[config.mk]
export PLATFORM = ihp-sg13g2
export DESIGN_NAME = carregador_de_instrucoes
export DESIGN_NICKNAME = d
export VERILOG_FILES = /design/src/rtl/carregador_de_instrucoes.sv
export SDC_FILE = /design/constraint.sdc
export NUM_CORES = 1
export LEC_CHECK = 0
export ABC_AREA = 1
export BUFFER_PORTS_ARGS = -buffer_cell sg13g2_buf_2
export CORE_ASPECT_RATIO = 0.5
export CORE_MARGIN = 20
export CORE_UTILIZATION = 55
export DETAILED_ROUTE_END_ITERATION = 6
export PLACE_DENSITY = 0.89
export SKIP_LAST_GASP = 1
export SYNTH_ARGS = -nofsm -noshare
export SYNTH_HDL_FRONTEND = slang
export SYNTH_SLANG_ARGS = --single-unit
export TNS_END_PERCENT = 1
[constraint.sdc]
create_clock -name clk -period 4.5 [get_ports clk]
set_clock_uncertainty 0.05 [all_clocks]
set_input_delay 0.225 -clock clk [delete_from_list [all_inputs] [get_ports clk]]
set_output_delay 0.225 -clock clk [all_outputs]
set_load 0.01 [all_outputs]
[src/rtl/carregador_de_instrucoes.sv]
// Boot loader: parses a 16-bit big-endian word-count header, assembles big-endian
// 32-bit instructions from a byte stream and writes them into instruction memory.
module carregador_de_instrucoes #(
    parameter int unsigned RAM_SIZE  = 500,
    parameter int unsigned BASE_ADDR = 0,
    parameter int unsigned CNT_WIDTH = 16
) (
    input  logic                 clk,
    input  logic                 rst,
    input  logic                 start,
    input  logic [7:0]           byte_in,
    input  logic                 byte_valid,
    output logic                 byte_ready,
    output logic                 mem_we,
    output logic [31:0]          mem_addr,
    output logic [31:0]          mem_datain,
    output logic                 cpu_halt,
    output logic                 busy,
    output logic                 done,
    output logic                 error,
    output logic [CNT_WIDTH-1:0] words_loaded
);

    typedef enum logic [2:0] {
        S_IDLE,
        S_LEN_HI,
        S_LEN_LO,
        S_RECV,
        S_WRITE,
        S_DONE,
        S_ERROR
    } state_t;

    state_t               state_q;
    logic [7:0]           len_hi_q;
    logic [CNT_WIDTH-1:0] length_q;
    logic [1:0]           bcnt_q;
    logic [23:0]          word_q;

    logic                 byte_ready_q;
    logic                 mem_we_q;
    logic [31:0]          mem_addr_q;
    logic [31:0]          mem_datain_q;
    logic                 cpu_halt_q;
    logic                 busy_q;
    logic                 done_q;
    logic                 error_q;
    logic [CNT_WIDTH-1:0] words_q;

    logic                 xfer;
    logic [15:0]          hdr_d;
    logic [31:0]          word_d;
    logic [CNT_WIDTH-1:0] words_d;

    assign xfer    = byte_valid & byte_ready_q;
    assign hdr_d   = {len_hi_q, byte_in};
    assign word_d  = {word_q, byte_in};
    assign words_d = words_q + CNT_WIDTH'(1);

    always_ff @(posedge clk) begin
        if (rst) begin
            state_q      <= S_IDLE;
            len_hi_q     <= 8'd0;
            length_q     <= '0;
            bcnt_q       <= 2'd0;
            word_q       <= 24'd0;
            byte_ready_q <= 1'b0;
            mem_we_q     <= 1'b0;
            mem_addr_q   <= 32'(BASE_ADDR);
            mem_datain_q <= 32'd0;
            cpu_halt_q   <= 1'b1;
            busy_q       <= 1'b0;
            done_q       <= 1'b0;
            error_q      <= 1'b0;
            words_q      <= '0;
        end else begin
            mem_we_q <= 1'b0;
            case (state_q)
                S_IDLE, S_DONE, S_ERROR: begin
                    if (start) begin
                        state_q      <= S_LEN_HI;
                        words_q      <= '0;
                        done_q       <= 1'b0;
                        error_q      <= 1'b0;
                        mem_addr_q   <= 32'(BASE_ADDR);
                        cpu_halt_q   <= 1'b1;
                        busy_q       <= 1'b1;
                        byte_ready_q <= 1'b1;
                    end
                end
                S_LEN_HI: begin
                    if (xfer) begin
                        len_hi_q <= byte_in;
                        state_q  <= S_LEN_LO;
                    end
                end
                S_LEN_LO: begin
                    if (xfer) begin
                        length_q <= CNT_WIDTH'(hdr_d);
                        if (hdr_d == 16'd0) begin
                            state_q      <= S_DONE;
                            done_q       <= 1'b1;
                            busy_q       <= 1'b0;
                            cpu_halt_q   <= 1'b0;
                            byte_ready_q <= 1'b0;
                        end else if (32'(hdr_d) > RAM_SIZE) begin
                            // Oversized program: refuse it before any memory write.
                            state_q      <= S_ERROR;
                            error_q      <= 1'b1;
                            busy_q       <= 1'b0;
                            cpu_halt_q   <= 1'b1;
                            byte_ready_q <= 1'b0;
                        end else begin
                            state_q <= S_RECV;
                            bcnt_q  <= 2'd0;
                        end
                    end
                end
                S_RECV: begin
                    if (xfer) begin
                        word_q <= word_d[23:0];
                        bcnt_q <= bcnt_q + 2'd1;
                        if (bcnt_q == 2'd3) begin
                            mem_datain_q <= word_d;
                            mem_we_q     <= 1'b1;
                            byte_ready_q <= 1'b0;
                            state_q      <= S_WRITE;
                        end
                    end
                end
                S_WRITE: begin
                    mem_addr_q <= mem_addr_q + 32'd1;
                    words_q    <= words_d;
                    if (words_d == length_q) begin
                        state_q    <= S_DONE;
                        done_q     <= 1'b1;
                        busy_q     <= 1'b0;
                        cpu_halt_q <= 1'b0;
                    end else begin
                        state_q      <= S_RECV;
                        byte_ready_q <= 1'b1;
                        bcnt_q       <= 2'd0;
                    end
                end
                default: state_q <= S_IDLE;
            endcase
        end
    end

    assign byte_ready   = byte_ready_q;
    assign mem_we       = mem_we_q;
    assign mem_addr     = mem_addr_q;
    assign mem_datain   = mem_datain_q;
    assign cpu_halt     = cpu_halt_q;
    assign busy         = busy_q;
    assign done         = done_q;
    assign error        = error_q;
    assign words_loaded = words_q;

endmodule
# Word level (Yosys, flattened, before mapping)
# Index checks and enable logic that the tools add are counted.
[op_classes] n_mux=42 reduce_logical=20 addsub=3 n_lt_le_gt_ge=1 bitwise_logic=3 n_eq_ne=20
[op_table] op="one-hot mux 32 bit (2 select lines)" count=1
[op_table] op="adder 32 x 1 -> 32 bit (second input constant)" count=1
[op_table] op="2-to-1 mux 32 bit" count=1
[op_table] op="one-hot mux 16 bit (2 select lines)" count=1
[op_table] op="2-to-1 mux 3 bit" count=8
[op_table] op="!= test 2 bit (second input constant)" count=11
[op_table] op="AND reduction 5 bit" count=4
[op_table] op="2-to-1 mux 1 bit" count=18
[op_table] op="adder 16 x 1 -> 16 bit (second input constant)" count=1
[op_table] op="== test 16 bit" count=1
[op_table] op="> comparator 16 x 9 -> 1 bit (second input constant)" count=1
[op_table] op="logical NOT 16 bit" count=1
[op_table] op="2-to-1 mux 16 bit" count=1
[op_table] op="one-hot mux 3 bit (5 select lines)" count=1
[op_table] op="2-to-1 mux 2 bit" count=5
[op_table] op="== test 3 bit (second input constant)" count=3
[op_table] op="one-hot mux 1 bit (3 select lines)" count=3
[op_table] op="AND reduction 2 bit" count=4
[op_table] op="AND reduction 7 bit" count=1
[op_table] op="== test 3 x 2 -> 1 bit (second input constant)" count=2
[op_table] op="one-hot mux 2 bit (3 select lines)" count=1
[op_table] op="AND reduction 6 bit" count=1
[op_table] op="nonzero test 3 bit" count=2
[op_table] op="OR reduction 3 bit" count=2
[op_table] op="12 further kinds" count=14
[word_totals] output_inout_bits=86 regBits=139 input_bits=12 word_cells=103

# Depth between registers and ports, before layout
[depth] word_depth=5 mapped_depth=22 depth_no_buf=21

# Worst setup path after synthesis
# Ideal clock, no wire load.
[synth_path] path_type="register -> register" startpoint="reg words_q[0], in the netlist words_loaded[0]" endpoint="reg busy_q, in the netlist busy" path_stages_with_launch=20 t_required_ps=4329 period_less_slack_ps=1916 t_arrival_ps=1745 slack_ps=2584 path_cell_list="dfrbpq_1 > buf_8 > nand2_1 > nor3_1 > nand4_1 > nor3_2 > nand4_1 > buf_4 > nor2_1 > nand3_1 > buf_1 > nand2_1 > nand3_1 > nand2_1 > nand3_1 > nand2_1 > nand2_2 > nand2_1 > nand2_1 > nor2_1"
[synth_via] elab_chain_cells=4
[synth_lines] item="start, declared" line="48" rtl="logic [CNT_WIDTH-1:0] words_q;"
[synth_lines] item="start signal, assigned" line="133" rtl="words_q <= words_d;"
[synth_lines] item="adder 16 x 1 -> 16 bit" line="58" rtl="assign words_d = words_q + CNT_WIDTH'(1);"
[synth_lines] item="== test 16 bit" line="134" rtl="if (words_d == length_q) begin"
[synth_lines] item="!= test 2 bit (no source line)"
[synth_lines] item="AND reduction 5 bit (no source line)"
[synth_lines] item="end signal, assigned" line="72" rtl="busy_q <= 1'b0;"
[synth_lines] item="end signal, assigned" line="87" rtl="busy_q <= 1'b1;"
[synth_lines] item="end signal, assigned" line="137" rtl="busy_q <= 1'b0;"
[synth_lines] item="end, declared" line="45" rtl="logic busy_q;"
# Every way passes these cells.
# A chain may end at the register's enable or synchronous reset.

# Worst setup path in the final report
[layout_path] startpoint="reg words_q[0], in the netlist words_loaded[0]" endpoint="reg byte_ready_q, in the netlist byte_ready"
[layout_via] elab_chain_cells=4
[layout_lines] item="adder 16 x 1 -> 16 bit" line="58"
[layout_lines] item="== test 16 bit" line="134"
[layout_lines] item="!= test 2 bit (no source line)"
[layout_lines] item="AND reduction 7 bit (no source line)"
[layout_lines] item="end signal, assigned" line="67" rtl="byte_ready_q <= 1'b0;"
[layout_lines] item="end signal, assigned" line="126" rtl="byte_ready_q <= 1'b0;"
[layout_lines] item="end signal, assigned" line="141" rtl="byte_ready_q <= 1'b1;"
[layout_lines] item="end, declared" line="40" rtl="logic byte_ready_q;"
# Every way passes these cells.

==> reports/summary.txt <==
CP Data Required Time -> 4.70 ns
Via count -> 6500
Tap cells -> 0
Average size of a mapped cell -> 14.95 µm²
Die width -> 253.0 µm
ANT nets after route -> 0
Routed wl Metal3 -> 10430 µm
Yosys cell types -> 29
Top cells by area, synth -> dfrbpq_1 55%, o21ai_1 6.8%, a21oi_1 6.3%
Worst path arrival time -> 2.82 ns
Share of layout cells above drive strength 1 -> 14.32%
Min-delay src -> byte_in[4]
Crit-path most repeated cell -> nand2_1
Post-route setup TNS -> 0 ns
Number of max-cap violations -> 0
CTS tree -> built
Post-synthesis simple-gate area fraction -> 20.99%
Cts bufs inserted -> 49
DRC -> 0
Leak pwr -> 0.4625 µW
Mux contribution to synthesized area -> 0%
Aggregate global-route resource usage -> 9.585%
Largest net degree at the start of global routing -> 17
Largest stage delay, worst path -> 0.32 ns
Peak VDD IR -> 3.072 mV
Avg WL per Cell -> 23.45 µm
Failing checks -> max-fanout violations
Diode count -> 0
Worst-path clk slew -> 0.03 ns
Post-DP HPWL -> 19940 µm
Setup slack after layout -> 1.883 ns
F_max -> 382.2 MHz
Pins over their fanout limit -> 1
Largest family of logic cells by synthesized area -> simple AND/OR/NAND/NOR gates
DRT Wirelength -> 26680 µm
Part of the cycle the worst path needs -> 58.15%
R2r endpoint -> byte_ready$_SDFFE_PP0P_
Metal4 WL -> 1473 µm
Compound-Gate Fraction of Synth Area -> 14.80%
Clock buffer depth -> 3
Clock root buffer -> buf_8
Synth Flop Type -> dfrbpq_1
Post-synth top area cell -> dfrbpq_1
R2R Setup Slk -> 1.88 ns
Worst Max-Slew Pin Slew -> 0.3451 ns
Initial antenna violation count -> 0
Cts repair resizes -> 0
Cell count along the critical path -> 15
Chain of cells forming the critical path -> nand2_1 -> nor3_1 -> nand4_1 -> nor3_2 -> nand4_1 -> nor2_1 -> nand3_1 -> nand2_1 -> nand2_1 -> nand2_1 -> nand3_1 -> nor3_1 -> nor3_1 -> nor2_1 -> nor2_1
Max-slew violation count -> 0
Row cnt -> 27
Drt pass-1 iters -> 4
Critical path's top delay family -> simple AND/OR/NAND/NOR gates
H-tree levels -> 5
Worst Path Buf+Inv -> 0
Initial Utilization -> 57.51%
Ys Warns -> 1
Post-synthesis sequential area ratio -> 54.56%
Nets -> 1141
Setup CP Type -> flip-flop to flip-flop
Vias per Instance -> 5.712
Die Height -> 146.5 µm
Post-route Metal2 wirelength -> 14710 µm
Total die area -> 0.03708 mm²
Yosys reg bits -> 139
Status -> finished with violations
Period minus WS final -> 2.617 ns
Max transition margin -> 86.24%
Number of setup buffers added after CTS -> 0
Number of global-route vias before repair -> 6472
IO Port Bufs -> 97
Post-Syn Area -> 0.01248 mm²
CP Capture Point -> byte_ready$_SDFFE_PP0P_
Place WS -> 2.070 ns
Final hold viol count -> 0
Total core area -> 0.02170 mm²
Final Wtd Congestion -> 0.5418
Top-count cell post-synth -> dfrbpq_1
Maximum fanout along the worst path -> 7
Critical Path Start -> words_loaded[0]$_SDFFE_PP0P_
Area grow syn2layout -> 27.88%
Setup crit end kind -> flip-flop
RSZ-0062 raised after global routing -> false
Global-route wire length before repair -> 42350 µm
Top routing layer in use -> Metal5
Global route overflow -> 0
# setup viols final -> 0
Skew-Pair Late Insertion Delay -> 0.37 ns
Worst Reg2Reg Path Length in Cells -> 15
Highest-delay cell along the critical path -> nand4_1
Xor-xnor portion of the synthesized cell area -> 1.163%
Hold Path Class -> input pin to flip-flop
Most instantiated cells after synthesis -> 139 x dfrbpq_1, 134 x inv_1, 93 x o21ai_1
FF-to-FF Start -> words_loaded[0]$_SDFFE_PP0P_
PwrDens -> 226.9 mW/mm²
Post-synth top area share -> 54.56%
Clk sinks -> 139
DRT iter0 DRCs -> 459
I/O pin cnt -> 98
Mapped Cells -> 835
Setup crit start kind -> flip-flop
## layout by cell type (no fill, tap or decap)
cell type,Yosys,routed
inv_1,134,145
dfrbpq_1,139,139
tiehi,1,139
buf_2,1,97
o21ai_1,93,93
nand2_1,92,92
a21oi_1,87,87
nor2_1,78,78
nand3_1,52,52
buf_1,35,46
nor3_1,38,38
buf_8,1,33
buf_16,0,16
nand4_1,14,14
a22oi_1,13,13
nor2b_1,10,10
xnor2_1,8,8
nand2b_1,5,5
nor3_2,4,4
nor4_1,4,4
and2_1,4,4
nand2_2,4,4
a221oi_1,4,4
nor2b_2,4,4
nor2_2,3,3
xor2_1,2,2
inv_2,1,1
a21oi_2,1,1
or2_1,1,1
dlygate4sd3_1,0,1
## worst reg2reg max path: cells and delay by family, from the launching register on
family           cells  stage delay [ns]
flip-flops           1             0.26
AND/OR/NAND/NOR     15             2.18
## worst min path at each step
stage	endpoint	slack, ns	cells past startpoint
final	word_q[4]$_SDFFE_PP0P_	0.03	3
after global routing	word_q[4]$_SDFFE_PP0P_	0.02	3
after global placement	mem_datain[0]$_SDFFE_PP0P_	0.23	2
after floorplan	mem_datain[31]$_SDFFE_PP0P_	0.22	2
after detailed placement	mem_datain[4]$_SDFFE_PP0P_	0.23	2
after CTS	word_q[4]$_SDFFE_PP0P_	0.003	3
## state kept, by name, summed over array words and instances, names as in the netlist, 2 cells and up
name and count:
bcnt_q 2, word_q 24, len_hi_q 8, words_loaded 16, state_q 3, mem_addr 32
length_q 16, mem_datain 32
## layer usage
metal,track usage (%),vias up
Metal5,0,-
Metal4,0.2268,7
Metal3,13.64,265
Metal2,26.01,2926
Metal1,-,3302
## cell families after synthesis
family | count (synthesis)
AO/OA/AOI/OAI | 198
buffers and inverters | 174
other | 1
AND/OR/NAND/NOR | 313
XOR/XNOR | 10
flip-flops | 139
## repair_timing
| action | 4_1_cts | 5_1_grt |
|---|---|---|
| hold buffers | 1 | 0 |
| setup endpoints to repair | 0 | 0 |
| endpoints found under the hold margin | 1 | 0 |
## stage by stage
step / instance area (µm²) / total power [µW] / utilization, % / std cells / hold slack, ns
CTS: 15960 / 3626 / 73.55 / 1138 / 0.002594
floorplan: 13480 / 2019 / - / 973 / 0.2175
global route: 15960 / 3737 / 73.55 / 1138 / 0.01541
detailed placement: 14380 / 2113 / 66.27 / 1077 / 0.2289
global placement: 14380 / 2101 / 66.27 / 1077 / 0.2253
finish: 15960 / 3622 / 73.55 / 1138 / 0.03128
## layout make-up
type / count / area, µm²
clock buffer: 49 / 1504
clock inverter: 11 / 59.88
fill: 969 / 5741
inverter: 135 / 736.6
multi-input combinational: 521 / 4612
sequential: 139 / 6809
tie: 139 / 1009
timing repair buffer: 144 / 1230
## report_power, final
part	switching [µW]	internal, µW	total, µW
logic	227	103	330
clock network	452	1060	1510
registers	28.7	1750	1780
total	707	2910	3620
No activity file was read; power rests on OpenSTA's default activity.
